The PDK used here is IHP SG13G2 with a modified .lib file: the timing, capacitance and power values were changed, while the .lef, .gds and wire RC files are unchanged. All results below are for the modified .lib, and differ from what the original PDK gives.

`config.mk`:
```
export PLATFORM = ihp-sg13g2
export DESIGN_NAME = ibr128_block_sequencer
export DESIGN_NICKNAME = d
export VERILOG_FILES = /design/src/rtl/ibr128_block_sequencer.sv
export SDC_FILE = /design/constraint.sdc
export NUM_CORES = 1
export LEC_CHECK = 0
export ABC_AREA = 1
export ABC_CLOCK_PERIOD_IN_PS = 13000
export BUFFER_PORTS_ARGS = -buffer_cell sg13g2_buf_1
export CAP_MARGIN = 20
export CORE_MARGIN = 30
export CORE_UTILIZATION = 25
export DETAILED_ROUTE_END_ITERATION = 10
export LIB_FILES = /design/modified/sg13g2_stdcell_typ_1p20V_25C.lib
export PLACE_DENSITY = 0.39
export SKIP_CTS_REPAIR_TIMING = 1
export SYNTH_ARGS = -nofsm -noshare
export SYNTH_HDL_FRONTEND = slang
export SYNTH_SLANG_ARGS = --single-unit
```
`constraint.sdc`:
```
create_clock -name Clk -period 13 [get_ports Clk]
set_clock_uncertainty 0.1 [all_clocks]
set_input_delay 1.3 -clock Clk [delete_from_list [all_inputs] [get_ports Clk]]
set_output_delay 1.3 -clock Clk [all_outputs]
set_load 0.05 [all_outputs]
```
`src/rtl/ibr128_block_sequencer.sv`:
```
// Runs one IBR128 block operation on the register port: optional key load, data load, start, status poll, result read.
// Latency 17 cycles from accept with key load (13 without, +2 per extra poll); req held off outside IDLE, result held until rsp_ready.
module ibr128_block_sequencer #(
    parameter logic [4:0] KEY_BASE  = 5'h00,
    parameter logic [4:0] DIN_BASE  = 5'h04,
    parameter logic [4:0] CTRL_ADDR = 5'h08,
    parameter logic [4:0] STAT_ADDR = 5'h09,
    parameter logic [4:0] DOUT_BASE = 5'h0C,
    parameter int         POLL_MAX  = 64
) (
    input  logic         Clk,
    input  logic         Rst,
    input  logic         req_valid,
    output logic         req_ready,
    input  logic [127:0] req_key,
    input  logic [127:0] req_din,
    input  logic         req_decrypt,
    input  logic         req_key_load,
    output logic         rsp_valid,
    input  logic         rsp_ready,
    output logic [127:0] rsp_dout,
    output logic         rsp_timeout,
    output logic         busy,
    output logic         ibr_cs,
    output logic         ibr_write,
    output logic         ibr_read,
    output logic [4:0]   ibr_addr,
    output logic [31:0]  ibr_writedata,
    input  logic [31:0]  ibr_readdata
);
    localparam int PW = $clog2(POLL_MAX + 1);

    typedef enum logic [3:0] {
        IDLE, WR_KEY, WR_DIN, START, POLL_RD, POLL_CHK, RD_OUT, RD_LAST, RESP
    } state_t;

    state_t         r_state;
    state_t         w_next;
    logic [127:0]   r_key;
    logic [127:0]   r_din;
    logic           r_dec;
    logic           r_key_loaded;
    logic [1:0]     r_cnt;
    logic [PW-1:0]  r_poll;
    logic [127:0]   r_dout;
    logic           r_tmo;
    logic [PW-1:0]  w_poll_inc;
    logic           w_poll_limit;
    logic           w_wr;
    logic           w_rd;

    assign w_poll_inc   = r_poll + 1'b1;
    assign w_poll_limit = (w_poll_inc == PW'(POLL_MAX));
    assign rsp_dout     = r_dout;
    assign rsp_timeout  = r_tmo;

    always_ff @(posedge Clk or posedge Rst) begin
        if (Rst) r_state <= IDLE;
        else     r_state <= w_next;
    end

    always_comb begin
        w_next = r_state;
        case (r_state)
            IDLE:     if (req_valid) w_next = (req_key_load || !r_key_loaded) ? WR_KEY : WR_DIN;
            WR_KEY:   if (r_cnt == 2'd3) w_next = WR_DIN;
            WR_DIN:   if (r_cnt == 2'd3) w_next = START;
            START:    w_next = POLL_RD;
            POLL_RD:  w_next = POLL_CHK;
            POLL_CHK: begin
                if (ibr_readdata[0])   w_next = RD_OUT;
                else if (w_poll_limit) w_next = RESP;
                else                   w_next = POLL_RD;
            end
            RD_OUT:   if (r_cnt == 2'd3) w_next = RD_LAST;
            RD_LAST:  w_next = RESP;
            RESP:     if (rsp_ready) w_next = IDLE;
            default:  w_next = IDLE;
        endcase
    end

    always_comb begin
        req_ready     = (r_state == IDLE);
        busy          = (r_state != IDLE);
        rsp_valid     = (r_state == RESP);
        w_wr          = 1'b0;
        w_rd          = 1'b0;
        ibr_addr      = 5'd0;
        ibr_writedata = 32'd0;
        case (r_state)
            WR_KEY: begin
                w_wr          = 1'b1;
                ibr_addr      = KEY_BASE + {3'b000, r_cnt};
                ibr_writedata = r_key[{r_cnt, 5'b00000} +: 32];
            end
            WR_DIN: begin
                w_wr          = 1'b1;
                ibr_addr      = DIN_BASE + {3'b000, r_cnt};
                ibr_writedata = r_din[{r_cnt, 5'b00000} +: 32];
            end
            START: begin
                w_wr          = 1'b1;
                ibr_addr      = CTRL_ADDR;
                ibr_writedata = {30'd0, r_dec, 1'b1};
            end
            POLL_RD: begin
                w_rd     = 1'b1;
                ibr_addr = STAT_ADDR;
            end
            RD_OUT: begin
                w_rd     = 1'b1;
                ibr_addr = DOUT_BASE + {3'b000, r_cnt};
            end
            default: ;
        endcase
        ibr_write = w_wr;
        ibr_read  = w_rd;
        ibr_cs    = w_wr | w_rd;
    end

    always_ff @(posedge Clk or posedge Rst) begin
        if (Rst) begin
            r_key        <= '0;
            r_din        <= '0;
            r_dec        <= 1'b0;
            r_key_loaded <= 1'b0;
            r_cnt        <= 2'd0;
            r_poll       <= '0;
            r_dout       <= '0;
            r_tmo        <= 1'b0;
        end else begin
            case (r_state)
                IDLE: if (req_valid) begin
                    r_key <= req_key;
                    r_din <= req_din;
                    r_dec <= req_decrypt;
                    r_cnt <= 2'd0;
                end
                WR_KEY: begin
                    r_cnt <= r_cnt + 2'd1;
                    if (r_cnt == 2'd3) r_key_loaded <= 1'b1;
                end
                WR_DIN: r_cnt <= r_cnt + 2'd1;
                START:  r_poll <= '0;
                POLL_CHK: begin
                    r_poll <= w_poll_inc;
                    if (!ibr_readdata[0] && w_poll_limit) begin
                        r_tmo  <= 1'b1;
                        r_dout <= '0;
                    end
                end
                // Read data lags its address by one cycle, so word cnt-1 lands while read cnt issues.
                RD_OUT: begin
                    if (r_cnt != 2'd0) r_dout[{r_cnt - 2'd1, 5'b00000} +: 32] <= ibr_readdata;
                    r_cnt <= r_cnt + 2'd1;
                end
                RD_LAST: r_dout[127:96] <= ibr_readdata;
                RESP:    if (rsp_ready) r_tmo <= 1'b0;
                default: ;
            endcase
        end
    end
endmodule
```
`ihp-sg13g2_excerpts/config.mk`:
```
# Some lines of ihp-sg13g2/config.mk
# A value set with ?= is a default, which the design's own settings replace.
export DONT_USE_CELLS += \
sg13g2_lgcp_1 \
sg13g2_sighold \
sg13g2_slgcp_1 \
sg13g2_dfrbp_2
export IO_PLACER_V ?= Metal2
export IO_PLACER_H ?= Metal3
export CORE_MARGIN ?= 17.5
export PLACE_DENSITY ?= 0.65
export MIN_ROUTING_LAYER    ?= Metal2
export MAX_ROUTING_LAYER    ?= Metal5
```
`ihp-sg13g2_excerpts/tech.lef`:
```
# Some lines of ihp-sg13g2/lef/sg13g2_tech.lef
LAYER Metal2
  TYPE ROUTING ;
  DIRECTION VERTICAL ;
  PITCH 0.48 ;
  WIDTH 0.20 ;
END Metal2
LAYER Metal3
  TYPE ROUTING ;
  DIRECTION HORIZONTAL ;
  PITCH 0.42 ;
  WIDTH 0.20 ;
END Metal3
LAYER Metal4
  TYPE ROUTING ;
  DIRECTION VERTICAL ;
  PITCH 0.48 ;
  WIDTH 0.20 ;
END Metal4
LAYER Metal5
  TYPE ROUTING ;
  DIRECTION HORIZONTAL ;
  PITCH 0.42 ;
  WIDTH 0.20 ;
END Metal5
# Some lines of ihp-sg13g2/lef/sg13g2_stdcell.lef
SITE CoreSite
  CLASS CORE ;
  SIZE 0.48 BY 3.78 ;
END CoreSite
```
`ihp-sg13g2_excerpts/setRC.tcl`:
```
# Some lines of ihp-sg13g2/setRC.tcl
# kohm/um and pF/um, for estimates until the routed wires are extracted.
set_layer_rc -layer Metal2 -resistance 2.53519E-03 -capacitance 1.69121E-04
set_layer_rc -layer Metal3 -resistance 1.54329E-03 -capacitance 1.82832E-04
set_layer_rc -layer Metal4 -resistance 6.31424E-04 -capacitance 1.66454E-04
set_layer_rc -layer Metal5 -resistance 6.84051E-04 -capacitance 8.57431E-05
set_wire_rc -signal -resistance 2.07259E-03 -capacitance 1.73072E-04
set_wire_rc -clock -resistance 2.48603E-03 -capacitance 1.44812E-04
```
`ihp-sg13g2_excerpts/modified/cells.lib`:
```
/* modified .lib: these are not the original PDK's values */
/* An excerpt, not the whole library; the values are the modified ones that the flow read. Cells:
   for some kinds of gate, the type with the most total area after synthesis of run 1. It also
   covers part of the worst setup path after synthesis of run 1. Some of that path's arcs have their
   delay table, with only the index points near the path's slews and loads. Where several tables fit
   an arc's edges, the slowest sets its delay; tables that set no delay on this path are left out.
   Further tables are examples, with their first few index points only. Everything else is left out.
   */
/* /design/modified/sg13g2_stdcell_typ_1p20V_25C.lib (modified) */
library (sg13g2_stdcell_typ_1p20V_25C) {
  delay_model : table_lookup;
  capacitive_load_unit (1,pf);
  leakage_power_unit : "1pW";
  time_unit : "1ns";
  voltage_unit : "1V";
  input_threshold_pct_fall : 50;
  input_threshold_pct_rise : 50;
  nom_voltage : 1.2;
  output_threshold_pct_fall : 50;
  output_threshold_pct_rise : 50;
  slew_lower_threshold_pct_fall : 20;
  slew_lower_threshold_pct_rise : 20;
  slew_upper_threshold_pct_fall : 80;
  slew_upper_threshold_pct_rise : 80;
  power_lut_template (POWER_7x7ds1) {
    variable_1 : input_transition_time;
    variable_2 : total_output_net_capacitance;
  }
  lu_table_template (TIMING_DELAY_7x7ds1) {
    variable_1 : input_net_transition;
    variable_2 : total_output_net_capacitance;
  }
  power_lut_template (passive_POWER_7x1ds1) {
    variable_1 : input_transition_time;
  }
  cell (sg13g2_a21oi_1) {
    area : 9.072;
    pin (Y) {
      direction : "output";
      function : "!((A1*A2)+B1)";
      timing () {
        related_pin : "B1";
        timing_sense : negative_unate;
        timing_type : combinational;
        when : "(A1 * !A2)";
        cell_rise (TIMING_DELAY_7x7ds1) {
          index_1 ("0.0186, 0.0966, 0.174");
          index_2 ("0.001, 0.0234, 0.039");
          values ( \
            "0.0544297, 0.218795, 0.330206", \
            "0.0879133, 0.262136, 0.373852", \
            "0.108317, 0.303469, 0.41635" \
          );
        }
      }
    }
    pin (A1) {
      direction : "input";
      capacitance : 0.00322489;
      rise_capacitance : 0.00319493;
      fall_capacitance : 0.00325485;
    }
    pin (A2) {
      direction : "input";
      capacitance : 0.00326295;
      rise_capacitance : 0.00331253;
      fall_capacitance : 0.00321338;
    }
    pin (B1) {
      direction : "input";
      capacitance : 0.00307977;
      rise_capacitance : 0.00315522;
      fall_capacitance : 0.00300434;
    }
  }
  cell (sg13g2_a22oi_1) {
    area : 10.8486;
    cell_leakage_power : 136.088;
    pin (Y) {
      direction : "output";
      function : "!((A1*A2)+(B1*B2))";
    }
    pin (A1) {
      direction : "input";
      capacitance : 0.00332086;
      rise_capacitance : 0.00329621;
      fall_capacitance : 0.00334552;
    }
    pin (A2) {
      direction : "input";
      capacitance : 0.00331239;
      rise_capacitance : 0.00336735;
      fall_capacitance : 0.00325743;
    }
    pin (B1) {
      direction : "input";
      capacitance : 0.00325052;
      rise_capacitance : 0.0033973;
      fall_capacitance : 0.00310375;
    }
    pin (B2) {
      direction : "input";
      capacitance : 0.00322647;
      rise_capacitance : 0.00329431;
      fall_capacitance : 0.00315864;
    }
  }
  cell (sg13g2_and2_1) {
    area : 9.072;
    cell_leakage_power : 202.287;
    pin (X) {
      direction : "output";
      function : "(A*B)";
      timing () {
        related_pin : "A";
        timing_sense : positive_unate;
        timing_type : combinational;
        cell_rise (TIMING_DELAY_7x7ds1) {
          index_1 ("0.0186, 0.0966, 0.174");
          index_2 ("0.001, 0.0234");
          values ( \
            "0.0464082, 0.0945574", \
            "0.068941, 0.117772", \
            "0.0837277, 0.133136" \
          );
        }
      }
    }
    pin (A) {
      direction : "input";
      capacitance : 0.0030765;
      rise_capacitance : 0.00307869;
      fall_capacitance : 0.0030743;
    }
    pin (B) {
      direction : "input";
      capacitance : 0.00306871;
      rise_capacitance : 0.00313329;
      fall_capacitance : 0.00300412;
    }
  }
  cell (sg13g2_buf_1) {
    area : 7.2576;
    pin (X) {
      direction : "output";
      function : "A";
      timing () {
        related_pin : "A";
        timing_sense : positive_unate;
        timing_type : combinational;
        cell_fall (TIMING_DELAY_7x7ds1) {
          index_1 ("0.0186, 0.0966");
          index_2 ("0.001, 0.0234, 0.039");
          values ( \
            "0.0416317, 0.0852339, 0.112791", \
            "0.0675302, 0.112287, 0.139897" \
          );
        }
      }
    }
    pin (A) {
      direction : "input";
      capacitance : 0.00242183;
      rise_capacitance : 0.00245322;
      fall_capacitance : 0.00239043;
    }
  }
  cell (sg13g2_buf_16) {
    area : 45.36;
    cell_leakage_power : 1662.47;
    pin (X) {
      direction : "output";
      function : "A";
    }
    pin (A) {
      direction : "input";
      capacitance : 0.0182434;
      rise_capacitance : 0.0185493;
      fall_capacitance : 0.0179375;
    }
  }
  cell (sg13g2_dfrbpq_1) {
    area : 48.9888;
    cell_leakage_power : 668.776;
    pin (Q) {
      direction : "output";
      function : "IQ";
      timing () {
        related_pin : "CLK";
        timing_sense : non_unate;
        timing_type : rising_edge;
        cell_fall (TIMING_DELAY_7x7ds1) {
          index_1 ("0.0186, 0.0966, 0.174");
          index_2 ("0.001, 0.0234, 0.039");
          values ( \
            "0.146571, 0.198662, 0.231544", \
            "0.182299, 0.23451, 0.267523", \
            "0.206318, 0.258502, 0.291478" \
          );
        }
      }
    }
    pin (CLK) {
      direction : "input";
      capacitance : 0.00271429;
      rise_capacitance : 0.00290996;
      fall_capacitance : 0.002486;
      internal_power () {
        rise_power (passive_POWER_7x1ds1) {
          index_1 ("0.0186, 0.0966");
          values ( \
            "0.017233, 0.0166304" \
          );
        }
      }
    }
    pin (D) {
      direction : "input";
      capacitance : 0.00139123;
      rise_capacitance : 0.00138134;
      fall_capacitance : 0.00140113;
    }
    pin (RESET_B) {
      direction : "input";
      capacitance : 0.00498493;
      rise_capacitance : 0.00499466;
      fall_capacitance : 0.00497681;
    }
    ff (IQ,IQN) {
      clear : "RESET_B'";
      clocked_on : "CLK";
      next_state : "D";
    }
  }
  cell (sg13g2_inv_1) {
    area : 5.4432;
    cell_leakage_power : 86.3144;
    pin (Y) {
      direction : "output";
      function : "!(A)";
      timing () {
        related_pin : "A";
        timing_sense : negative_unate;
        timing_type : combinational;
        cell_rise (TIMING_DELAY_7x7ds1) {
          index_1 ("0.0186, 0.0966");
          index_2 ("0.0234, 0.039, 0.0648");
          values ( \
            "0.0662196, 0.0999469, 0.155622", \
            "0.0993556, 0.134427, 0.190282" \
          );
        }
      }
    }
    pin (A) {
      direction : "input";
      capacitance : 0.00295347;
      rise_capacitance : 0.00300678;
      fall_capacitance : 0.00290018;
    }
  }
  cell (sg13g2_mux2_1) {
    area : 18.144;
    cell_leakage_power : 266.046;
    pin (X) {
      direction : "output";
      function : "(!S*A0)+(S*A1)";
      timing () {
        related_pin : "A0";
        timing_sense : positive_unate;
        timing_type : combinational;
        cell_rise (TIMING_DELAY_7x7ds1) {
          index_1 ("0.0186, 0.0966");
          index_2 ("0.001, 0.0234, 0.039");
          values ( \
            "0.0606548, 0.114873, 0.148953", \
            "0.08792, 0.142394, 0.176548" \
          );
        }
      }
      internal_power () {
        related_pin : "S";
        rise_power (POWER_7x7ds1) {
          index_1 ("0.0186, 0.0966");
          index_2 ("0.001, 0.0234, 0.039");
          values ( \
            "0.0133429, 0.0139023, 0.0139428", \
            "0.0132086, 0.0137397, 0.0138255" \
          );
        }
      }
    }
    pin (A0) {
      direction : "input";
      capacitance : 0.00300299;
      rise_capacitance : 0.00304885;
      fall_capacitance : 0.00295713;
    }
    pin (A1) {
      direction : "input";
      capacitance : 0.00311538;
      rise_capacitance : 0.00316105;
      fall_capacitance : 0.00306971;
    }
    pin (S) {
      direction : "input";
      capacitance : 0.00545433;
      rise_capacitance : 0.00550432;
      fall_capacitance : 0.00540435;
    }
  }
  cell (sg13g2_nand3_1) {
    area : 9.072;
    cell_leakage_power : 61.9012;
    pin (Y) {
      direction : "output";
      function : "!(A*B*C)";
      timing () {
        related_pin : "B";
        timing_sense : negative_unate;
        timing_type : combinational;
        cell_fall (TIMING_DELAY_7x7ds1) {
          index_1 ("0.0186, 0.0966, 0.174");
          index_2 ("0.001, 0.0234");
          values ( \
            "0.0554474, 0.196189", \
            "0.0824729, 0.231988", \
            "0.100294, 0.264795" \
          );
        }
      }
    }
    pin (A) {
      direction : "input";
      capacitance : 0.00342693;
      rise_capacitance : 0.00346973;
      fall_capacitance : 0.00338412;
    }
    pin (B) {
      direction : "input";
      capacitance : 0.00358129;
      rise_capacitance : 0.00370674;
      fall_capacitance : 0.00345584;
    }
    pin (C) {
      direction : "input";
      capacitance : 0.00354521;
      rise_capacitance : 0.0036893;
      fall_capacitance : 0.00340113;
    }
  }
  cell (sg13g2_nor3_2) {
    area : 16.3296;
    cell_leakage_power : 224.709;
    pin (Y) {
      direction : "output";
      function : "!(A+B+C)";
      timing () {
        related_pin : "A";
        timing_sense : negative_unate;
        timing_type : combinational;
        cell_rise (TIMING_DELAY_7x7ds1) {
          index_1 ("0.0186, 0.0966, 0.174");
          index_2 ("0.001, 0.0468, 0.078");
          values ( \
            "0.0565545, 0.222356, 0.333581", \
            "0.0768612, 0.244516, 0.356144", \
            "0.0889178, 0.262122, 0.373783" \
          );
        }
      }
      internal_power () {
        related_pin : "C";
        rise_power (POWER_7x7ds1) {
          index_1 ("0.0186, 0.0966");
          index_2 ("0.001, 0.0468, 0.078");
          values ( \
            "0.00534722, 0.00606335, 0.00604252", \
            "0.00518377, 0.00564856, 0.00568921" \
          );
        }
      }
    }
    pin (A) {
      direction : "input";
      capacitance : 0.0073724;
      rise_capacitance : 0.0072882;
      fall_capacitance : 0.0074566;
    }
    pin (B) {
      direction : "input";
      capacitance : 0.0073623;
      rise_capacitance : 0.00736019;
      fall_capacitance : 0.0073644;
    }
    pin (C) {
      direction : "input";
      capacitance : 0.00713197;
      rise_capacitance : 0.00735123;
      fall_capacitance : 0.00691269;
    }
  }
  cell (sg13g2_o21ai_1) {
    area : 9.072;
    cell_leakage_power : 179.829;
    pin (Y) {
      direction : "output";
      function : "!((A1+A2)*B1)";
      timing () {
        related_pin : "A1";
        timing_sense : negative_unate;
        timing_type : combinational;
        cell_rise (TIMING_DELAY_7x7ds1) {
          index_1 ("0.0186, 0.0966, 0.174");
          index_2 ("0.001, 0.0234");
          values ( \
            "0.0848887, 0.284006", \
            "0.121092, 0.325161", \
            "0.144633, 0.360382" \
          );
        }
      }
    }
    pin (A1) {
      direction : "input";
      capacitance : 0.00276467;
      rise_capacitance : 0.00284063;
      fall_capacitance : 0.00268871;
    }
    pin (A2) {
      direction : "input";
      capacitance : 0.00273929;
      rise_capacitance : 0.00289258;
      fall_capacitance : 0.002586;
    }
    pin (B1) {
      direction : "input";
      capacitance : 0.0026319;
      rise_capacitance : 0.00270569;
      fall_capacitance : 0.0025581;
    }
  }
  cell (sg13g2_or2_1) {
    area : 9.072;
    cell_leakage_power : 113.746;
    pin (X) {
      direction : "output";
      function : "(A+B)";
      timing () {
        related_pin : "A";
        timing_sense : positive_unate;
        timing_type : combinational;
        cell_rise (TIMING_DELAY_7x7ds1) {
          index_1 ("0.0186, 0.0966");
          index_2 ("0.039, 0.0648");
          values ( \
            "0.200587, 0.28733", \
            "0.246252, 0.332917" \
          );
        }
      }
    }
    pin (A) {
      direction : "input";
      capacitance : 0.00224656;
      rise_capacitance : 0.00223796;
      fall_capacitance : 0.00225515;
    }
    pin (B) {
      direction : "input";
      capacitance : 0.00209038;
      rise_capacitance : 0.00213755;
      fall_capacitance : 0.0020432;
    }
  }
  cell (sg13g2_tielo) {
    area : 7.2576;
    cell_leakage_power : 43.9645;
    pin (L_LO) {
      direction : "output";
      function : "0";
    }
  }
  cell (sg13g2_xor2_1) {
    area : 14.5152;
    cell_leakage_power : 227.325;
    pin (X) {
      direction : "output";
      function : "(A^B)";
      timing () {
        related_pin : "A";
        timing_sense : non_unate;
        timing_type : combinational;
        cell_rise (TIMING_DELAY_7x7ds1) {
          index_1 ("0.0186, 0.0966, 0.174");
          index_2 ("0.001, 0.0234");
          values ( \
            "0.0528536, 0.1716", \
            "0.0786056, 0.20139", \
            "0.094365, 0.226467" \
          );
        }
      }
    }
    pin (A) {
      direction : "input";
      capacitance : 0.00718159;
      rise_capacitance : 0.00726706;
      fall_capacitance : 0.0070961;
    }
    pin (B) {
      direction : "input";
      capacitance : 0.00641951;
      rise_capacitance : 0.00652096;
      fall_capacitance : 0.00631806;
    }
  }
}
```
# results with the modified .lib
# After elaboration in Yosys (flattened, before gate mapping)
# Index checks and enable logic that the tools add are counted.
dict set report totals {
  n_memories 0
  latchBits 0
  romBits 0
  regBits 400
  ramBits 0
}
dict set report op_classes {
  div 0
  n_lt_le_gt_ge 0
  shift 4
  add_sub_neg 6
  multipliers 0
  eq_ne 17
  mux 24
  bitwise 1
  reduce_logical 22
}
# op n
set ops {}
lappend ops {{two-way mux 128 bit} 2}
lappend ops {{indexed part select 128 x 8 -> 32 bit} 2}
lappend ops {{case mux 32 bit (3 select lines)} 2}
lappend ops {{case mux 96 bit (2 select lines)} 1}
lappend ops {{bitwise mux 128 bit} 1}
lappend ops {{variable shift 32 x 9 -> 128 bit, first input constant} 1}
lappend ops {{indexed part select 32 x 9 -> 128 bit} 1}
lappend ops {{case mux 4 bit (9 select lines)} 1}
lappend ops {{two-way mux 4 bit} 7}
lappend ops {{case mux 5 bit (5 select lines)} 1}
lappend ops {{equality test 4 x 3 -> 1 bit, second input constant} 4}
lappend ops {{case mux 7 bit (2 select lines)} 1}
lappend ops {{inequality test 2 bit, second input constant} 6}
lappend ops {{nonzero test 2 bit} 5}
lappend ops {{negator 7 -> 9 bit} 1}
lappend ops {{AND reduction 3 bit} 3}
lappend ops {{equality test 4 x 2 -> 1 bit, second input constant} 2}
lappend ops {{adder 7 x 1 -> 7 bit, second input constant} 1}
lappend ops {{equality test 7 bit, second input constant} 1}
lappend ops {{AND reduction 2 bit} 3}
lappend ops {{OR reduction 3 bit} 2}
lappend ops {{adder 4 x 2 -> 5 bit, first input constant} 1}
lappend ops {{AND reduction 5 bit} 1}
lappend ops {{adder 3 x 2 -> 4 bit, first input constant} 1}
lappend ops {{other kinds (18)} 23}

# Longest topological paths before layout
# Gate-level depths: netlist of run 1.
dict set report logic_depth {
  ltp_word 6
  depth_mapped 13
  mapped_depth_nobuf 11
}

# Least setup slack after synthesis of run 1
# Ideal clock, no wire load.
dict set report synth_timing {
  kind {register to output}
  from {reg r_state[0]}
  to {out ibr_writedata[10]}
  n_path_buf 2
  path_stages_with_launch 9
  slack_ns 10.485
  required_ns 11.600
  arrival_time_ns 1.115
  cell_sequence {dfrbpq_1 -> inv_1 -> nand3_1 -> inv_1 -> nand2_1 -> buf_1 -> buf_1 -> a21oi_1 -> or2_1}
}
dict set report synth_between {
  elab_chain_cells 2
}
# item line_no
set synth_lines {}
lappend synth_lines {{start, declared} 37} ;# state_t r_state;
lappend synth_lines {{start signal, assigned} 59} ;# else r_state <= w_next;
lappend synth_lines {{equality test 4 x 2 -> 1 bit / equality test 4 x 1 -> 1 bit (equally long branches)} 90} ;# case (r_state)
lappend synth_lines {{case mux 32 bit (3 select lines) (*)} 90}
lappend synth_lines {{end, declared} 28} ;# output logic [31:0] ibr_writedata,
# Every way passes the cells marked *; elsewhere a longest branch is shown, timed or not.

# Worst setup path after layout of run 1
dict set report layout_timing {
  from {reg r_cnt[0]}
  to {out ibr_writedata[23]}
}
dict set report layout_between {
  elab_chain_cells 2
}
# item line_no
set layout_lines {}
lappend layout_lines {{start, declared} 43} ;# logic [1:0] r_cnt;
lappend layout_lines {{start signal, assigned} 140} ;# r_cnt <= r_cnt + 2'd1;
lappend layout_lines {{start signal, assigned} 143} ;# WR_DIN: r_cnt <= r_cnt + 2'd1;
lappend layout_lines {{start signal, assigned} 155} ;# r_cnt <= r_cnt + 2'd1;
lappend layout_lines {{indexed part select 128 x 8 -> 32 bit, on equally long branches} {99, 94}}
lappend layout_lines {{case mux 32 bit (3 select lines) (*)} 90}
# Marks and branches as above.

# Use of the excerpt's cells after synthesis of run 1
# cell n total_area_um2
set synth_cells_by_type {}
lappend synth_cells_by_type {dfrbpq_1 400 19595.5}
lappend synth_cells_by_type {mux2_1 257 4663.0}
lappend synth_cells_by_type {nor3_2 101 1649.3}
lappend synth_cells_by_type {a22oi_1 129 1399.5}
lappend synth_cells_by_type {inv_1 251 1366.2}
lappend synth_cells_by_type {a21oi_1 69 626.0}
lappend synth_cells_by_type {buf_16 11 499.0}
lappend synth_cells_by_type {buf_1 59 428.2}
lappend synth_cells_by_type {nand3_1 45 408.2}
lappend synth_cells_by_type {or2_1 30 272.2}
lappend synth_cells_by_type {o21ai_1 6 54.4}
lappend synth_cells_by_type {and2_1 3 27.2}
lappend synth_cells_by_type {xor2_1 1 14.5}
lappend synth_cells_by_type {tielo 1 7.3}
lappend synth_cells_by_type {{types not in the excerpt (13)} 509 4742.8}
lappend synth_cells_by_type {{all cells} 1872 35753.3}

# Cell delays on the worst setup path before layout of run 1
# Ideal clock, no wire load.
dict set report synth_path_start {
  kind {register to output}
  launch_clk_at_ns 0.0000
}
# cell arc edge_in_out input_slew_ns fanout output_load_pF arc_delay_ns t_out_ns
set synth_path_arcs {}
lappend synth_path_arcs {dfrbpq_1 {CLK -> Q} {rise -> fall} 0.0000 2 0.0065 0.1509 0.1509}
lappend synth_path_arcs {inv_1 {A -> Y} {fall -> rise} 0.0289 7 0.0292 0.0831 0.2340}
lappend synth_path_arcs {nand3_1 {B -> Y} {rise -> fall} 0.0975 1 0.0029 0.0954 0.3294}
lappend synth_path_arcs {inv_1 {A -> Y} {fall -> rise} 0.0599 3 0.0573 0.1578 0.4872}
lappend synth_path_arcs {nand2_1 {A -> Y} {rise -> fall} 0.1859 1 0.0024 0.0787 0.5660}
lappend synth_path_arcs {buf_1 {A -> X} {fall -> fall} 0.0577 6 0.0166 0.0854 0.6513}
lappend synth_path_arcs {buf_1 {A -> X} {fall -> fall} 0.0478 10 0.0300 0.1071 0.7584}
lappend synth_path_arcs {a21oi_1 {B1 -> Y} {fall -> rise} 0.0788 1 0.0022 0.0898 0.8482}
lappend synth_path_arcs {or2_1 {A -> X} {rise -> rise} 0.0688 1 0.0500 0.2669 1.1152}
dict set report synth_capture {
  arrival_time_ns 1.1152
  required_ns 11.6000
  slack_ns 10.4848
}

# results with the modified .lib
==> impl_results.md, run 1 <==
- Minimum setup slack among reg-to-reg paths: 10.71 ns
- Synthesized area per cell: 19.1 um^2
- Cell at the root of the clock tree: buf_16
- TritonCTS buffer count: 60
- Worst slew margin relative to its limit: 0.791
- Final-layout worst hold slack: approximately 0.18 ns
- Kind of critical path: reg -> out
- Dominant cell type by count on the critical path: buf_1
- H-tree levels: 3
- Sinks on Clock Net: 400
- X dimension of the die: 438 um
- Classification of the worst-slack hold path: reg -> reg
- Clock latency at the later pin of the worst-skew pair: 0.23 ns
- Syn nets: around 2200
- Final TNS setup: 0 ns
- IO Pins: 466
- Most used DFF post-synth: dfrbpq_1
- Number of vias per cell after detailed routing: 5.88
- Share of the synthesized netlist area taken by xor and xnor gates: 0.000406
- All-layer global routing usage: 0.0699
- Aggregate routed wire length: 105000 um
- Number of max-slew violations in the final report: 0
- Crit path depth: 11
- Worst path max stage delay: ~0.33 ns
- Routability Congestion: between 0.5 and 0.6
- Cell with the most instances after synthesis: dfrbpq_1
- Post-synth cell types: 27
- Count of mapped cells out of synthesis: 1872
- Fraction of the mapped netlist area in compound gates: 0.0585
- Placement row count: 99
- Share of synthesized cell area in and, or, nand and nor gates: 0.155
- Metal4 global-route usage: 0.0000218
- Wire length of the first global-routing pass: between 100000 and 150000 um
- Diodes inserted: 0
- Most area-consuming cells after synthesis: dfrbpq_1, mux2_1, nor3_2
- Fraction of post-synthesis cell area in the top cell type by area: 0.548
- Worst path buffer plus inverter count: 7
- Residual antenna-violating net count after detailed routing: 0
- Number of warnings reported in the yosys synthesis log: 1
- Pwr dens: between 150 and 200 nW/um^2
- Layer with the highest usage after global routing: Metal2
- Fraction of synthesized area in multiplexers: 0.130
- Iteration-0 DRC Markers: 537
- Terminus of the critical flop-to-flop path: r_din[13]
- Gate family responsible for the most delay along the worst path: buffers and inverters
- Per-cell routed wire length: 41.9 um
- Crit Reg-Reg Startpoint: r_state[1]
- Setup violators final: 0
- CP Cell Sequence: inv_1, nor2_1, buf_1, buf_1, buf_1, buf_1, buf_1, a22oi_1, a21oi_1, or2_1, buf_1
- Remaining routing DRC violations: 0
- Final worst-path setup slack: 9.25 ns
- Maximum root-to-sink buffer count: 3
- Post-layout net count: 2782
- TritonCTS clock tree: done
- Startpoint type of the worst setup path: flop
- Remaining Overflow, GRT: 0
- Input/output buffers: 464
- Cell area after synthesis: 35800 um^2
- Total number of vias: 14655
- Cell accounting for the most synthesized area: dfrbpq_1
- Flop and latch count out of synthesis: 400
- Max-Cap Viols: 0
- Highest Clock Rate: roughly 0.27 GHz
- P&R area growth vs syn: 17.5%
- Core area: 141000 um^2
- Most common library cells after synthesis: dfrbpq_1, mux2_1, inv_1, nor3_1, a22oi_1
- End point of the critical path: ibr_writedata[23]
- Period utilisation layout: 0.289
- Grt Metal2 use: 0.156
- Run status: completed
- Dominant combinational cell family by area after synthesis: simple AND/OR/NAND/NOR gates
- Total Die Area: around 190000 um^2
- Worst reg2reg path depth: 10
- Slowest cell on the critical path: nor2_1
- Sequential-to-total area share from yosys stat: 0.548
- Die Y-Extent: 438 um
- Required time at the endpoint of the critical path: 11.60 ns
- Worst vdd ir: 2760 uV
- Proportion of layout cells with a drive suffix above 1: 0.147
- Worst slack, placed: 9.47 ns
- Well tap count: 0
- Initial antenna violation count: 3
- DP HPWL: just under 90000 um
- RSZ-0062 raised after global routing: no
- Via count of the first global-routing pass: ~17000
- Number of optimization iterations in the first detailed-route pass: 5
- Data arrival time of the worst path: 2.35 ns
- Number of inserted filler cells in the final layout: 9384
- Critical Path Start: r_cnt[0]
- Power consumption: roughly 7.4 mW
- Maximum number of pins on one net before global-route repair: 9
- Starting utilization of the core area: 0.253
- Critical Path Sink Type: output pin
- Actual transition at the worst max-transition pin: 0.524 ns
- Pins over their fanout limit: 0
- Post-CTS clock slew at the launch and capture registers of the worst setup and hold paths: about 0.02 ns
- Placement-stage cell area: 39000 um^2
- Metal3 Usage GRT: 0.126
- Area of all placed cells without fillers: 42000 um^2
- Largest fanout on the critical path: 8
- Total count of hold-check failures in the final report: 0
- Leak pwr: 5150 nW
- Min Clock Period, post-route: between 3 and 4 ns
[through the flow]
step	util	instances
2_1_floorplan	-	1872
3_3_place_gp	0.276	2426
3_5_place_dp	0.276	2426
4_1_cts	0.297	2494
5_1_grt	0.297	2494
6_report	0.297	2494
[registers in the layout (all words and copies together), names as in the netlist]
signal / count
r_din: 128
r_key: 128
rsp_dout: 128
r_poll: 7
r_state: 4
r_cnt: 2
r_dec: 1
r_key_loaded: 1
rsp_timeout: 1
[tightest hold or removal path, cell delays in order (launching register included)]
cell and delay (ns):
dfrbpq_1 0.16, a21oi_1 0.06, inv_1 0.03
[area by class of cell]
type                            count  area [um^2]  share of cell area
Clock buffer                       68         3010              0.0717
Inverter                          350         2080              0.0496
Multi-Input combinational cell    985        12300               0.293
Sequential cell                   400        19600               0.466
Tie cell                            1         7.26            0.000173
Timing Repair Buffer              690         5010               0.119
[cells in the final DEF (no fill, tap or decap)]
cell	count
buf_1	690
nand2b_1	7
a22oi_1	129
tielo	1
o21ai_1	6
nor3_1	132
nor2_1	54
and2_1	3
nor2b_1	35
xor2_1	1
nor2b_2	8
or2_1	30
nor3_2	101
dfrbpq_1	400
nor2_2	90
buf_16	66
inv_2	99
nand3_1	45
nand2_1	16
a21oi_1	69
a21o_1	1
inv_1	251
nand4_1	1
mux2_1	257
buf_2	2
[routing by layer]
metal / up-vias / routed length [um] / part of all wire
Metal1: 7728 / - / -
Metal3: 97 / 52700 / 0.50
Metal4: 6 / 590 / 0.0056
Metal2: 6824 / 51300 / 0.49
Metal5: - / 36 / 0.00034
[worst min path at each step]
stage,from,end,slack (ns),depth (start not counted)
2_1_floorplan,r_key_loaded,r_key_loaded,0.15,2
3_3_place_gp,r_key_loaded,r_key_loaded,0.17,2
3_5_place_dp,r_key_loaded,r_key_loaded,0.17,2
4_1_cts,r_key_loaded,r_key_loaded,0.18,2
5_1_grt,r_din[126],r_din[126],0.19,1
6_report,r_key_loaded,r_key_loaded,0.18,2
[power breakdown]
part / switching, mW / internal [mW]
clock network: 0.401 / 0.786
registers: 0.248 / 3.90
logic: 1.22 / 0.837
total: 1.87 / 5.53
[cells by family (layout without fill, tap and decap cells)]
kind of cell | after synthesis | count (layout)
simple gates | 522 | 522
flops | 400 | 400
other cells | 1 | 1
buf+inv | 486 | 1108
mux | 257 | 257
compound gates | 205 | 205
xor+xnor | 1 | 1
Note: power is estimated with default switching activity, not from simulation.
==> run 2, diff against run 1 <==
--- a/config.mk
+++ b/config.mk
@@ -6,7 +6,7 @@
 export NUM_CORES = 1
 export LEC_CHECK = 0
 export ABC_AREA = 1
-export ABC_CLOCK_PERIOD_IN_PS = 13000
+export ABC_CLOCK_PERIOD_IN_PS = 3550
 export BUFFER_PORTS_ARGS = -buffer_cell sg13g2_buf_1
 export CAP_MARGIN = 20
 export CORE_MARGIN = 30
==> constraint.sdc (replaced) <==
create_clock -name Clk -period 3.55 [get_ports Clk]
set_clock_uncertainty 0.1 [all_clocks]
set_input_delay 0.355 -clock Clk [delete_from_list [all_inputs] [get_ports Clk]]
set_output_delay 0.355 -clock Clk [all_outputs]
set_load 0.05 [all_outputs]
# results with the modified .lib
==> impl_results.md, run 2 (synthesized netlist as in run 1, its figures left out) <==
- IO Pins: 466
- Maximum root-to-sink buffer count: 3
- Total Die Area: 192000 um^2
- Total number of vias: between 10000 and 15000
- Initial antenna violation count: 6
- Actual transition at the worst max-transition pin: 0.588 ns
- Die Y-Extent: ~440 um
- Most used cells in the layout excluding fill and tap cells: buf_1, dfrbpq_1, mux2_1
- Remaining Overflow, GRT: 0
- Post-CTS clock slew at the launch and capture registers of the worst setup and hold paths: 0.02 ns
- Proportion of layout cells with a drive suffix above 1: 0.147
- Maximum number of pins on one net before global-route repair: 9
- Non-filler cells, final: 2506
- Via count of the first global-routing pass: ~17000
- Critical Path Start: r_cnt[0]
- All-layer global routing usage: 0.0683
- Final TNS setup: 0 ns
- Classification of the worst-slack hold path: in -> reg
- Crit Reg-Reg Startpoint: r_poll[0]
- Required time at the endpoint of the critical path: 3.09 ns
- Well tap count: 0
- RSZ-0062 raised after global routing: no
- Placement row count: 99
- Startpoint type of the worst setup path: flop
- DP HPWL: 84900 um
- Number of vias per cell after detailed routing: 5.82
- H-tree levels: 3
- Highest Clock Rate: 0.417 GHz
- Number of optimization iterations in the first detailed-route pass: 4
- TritonCTS clock tree: done
- Starting utilization of the core area: 0.253
- Worst slew margin relative to its limit: 0.765
- Hold path startpoint: req_key[73]
- Worst vdd ir: approximately 5800 uV
- Core area: 141000 um^2
- Setup violators final: 0
- Max-Cap Viols: 0
- Period utilisation layout: 0.676
- Pwr dens: around 640 nW/um^2
- Clock latency at the later pin of the worst-skew pair: about 0.23 ns
- Cell at the root of the clock tree: buf_16
- Residual antenna-violating net count after detailed routing: 0
- Most common library cell in the layout ignoring fill and taps: buf_1
- Slowest cell on the critical path: nor2_1
- Routability Congestion: 0.577
- Wire length of the first global-routing pass: approximately 140000 um
- Number of max-slew violations in the final report: 0
- Placement-stage cell area: 39100 um^2
- Largest fanout on the critical path: 8
- P&R area growth vs syn: 17.7%
- Remaining routing DRC violations: 0
- Iteration-0 DRC Markers: 442
- CP Cell Sequence: nor2_1, buf_1, buf_1, buf_1, buf_1, a22oi_1, a21oi_1, or2_1, buf_1
- Post-layout net count: approximately 2800
- Critical Path Sink Type: output pin
- Cell count after placement: 2441
- Run status: completed
- Pins over their fanout limit: 0
- Dominant cell type by count on the critical path: buf_1
- X dimension of the die: between 400 and 500 um
- Total count of hold-check failures in the final report: 0
- Min Clock Period, post-route: ~2.4 ns
- Leak pwr: 5150 nW
- Diodes inserted: 0
- Kind of critical path: reg -> out
- Final worst-path setup slack: 1.15 ns
- Utilization of the core after routing: 0.298
- Input/output buffers: ~460
- Per-cell routed wire length: between 40 and 50 um
- Worst slack, placed: 1.32 ns
- Data arrival time of the worst path: 1.94 ns
- Worst path max stage delay: 0.24 ns
- Aggregate routed wire length: 103000 um
- TritonCTS buffer count: 59
- Sinks on Clock Net: 400
- Number of inserted filler cells in the final layout: 9410
- Area of all placed cells without fillers: 42100 um^2
-- run 2: changes by cell type in the layout (fill, tap and decap cells not counted), sizes merged --
| cell | delta |
|---|---|
| buf | +12 |
-- run 2: per-stage QoR --
| step | hold slack, ns | power (mW) |
|---|---|---|
| floorplan | 0.154 | 20.9 |
| global placement | 0.175 | 22.9 |
| detailed placement | 0.176 | 22.9 |
| CTS | 0.0959 | 27.3 |
| global route | 0.109 | 28.1 |
| finish | 0.174 | 27.0 |
-- run 2: where the power goes --
part           internal [mW]  switching (mW)  total (mW)
registers               14.3           0.860        15.1
clock network           2.83            1.46        4.29
logic                   3.09            4.49        7.58
total                   20.2            6.81        27.0
-- run 2: final timing paths --
| check | cells after the start | endpoint | slack, ns |
|---|---|---|---|
| worst max-delay path | 9 | ibr_writedata[28] | 1.15 |
| worst min-delay path | 2 | r_key[73] | 0.17 |
| worst max register to register | 10 | rsp_dout[108] | 1.52 |
| worst min register to register | 1 | r_key[52] | 0.18 |
| max in group asynchronous | 7 | r_din[53] | 2.06 |
| min in group asynchronous | 3 | r_key[94] | 0.45 |
-- run 2: worst max-delay path: cells and delay by family, from the launching register on --
| kind | cells | cell delay (ns) |
|---|---|---|
| buf+inv | 5 | 0.89 |
| simple gates | 2 | 0.35 |
| compound gates | 2 | 0.25 |
| flops | 1 | 0.21 |
-- run 2: layout make-up --
cell class	instances	area [um^2]	share of cell area
inverters	350	2090	0.0496
tie cells	1	7.26	0.000172
multi-input cells	985	12300	0.293
flip-flops and latches	400	19600	0.466
repair buffers	705	5130	0.122
clock buffers	65	2950	0.0701
-- run 2: per-layer routing --
metal	share of wire	wire [um]	vias to the layer above	GRT usage
Metal5	0.0026	269	-	0
Metal4	0.0036	373	14	0
Metal3	0.51	52600	65	0.127
Metal2	0.48	49600	6788	0.147
Metal1	-	-	7727	-
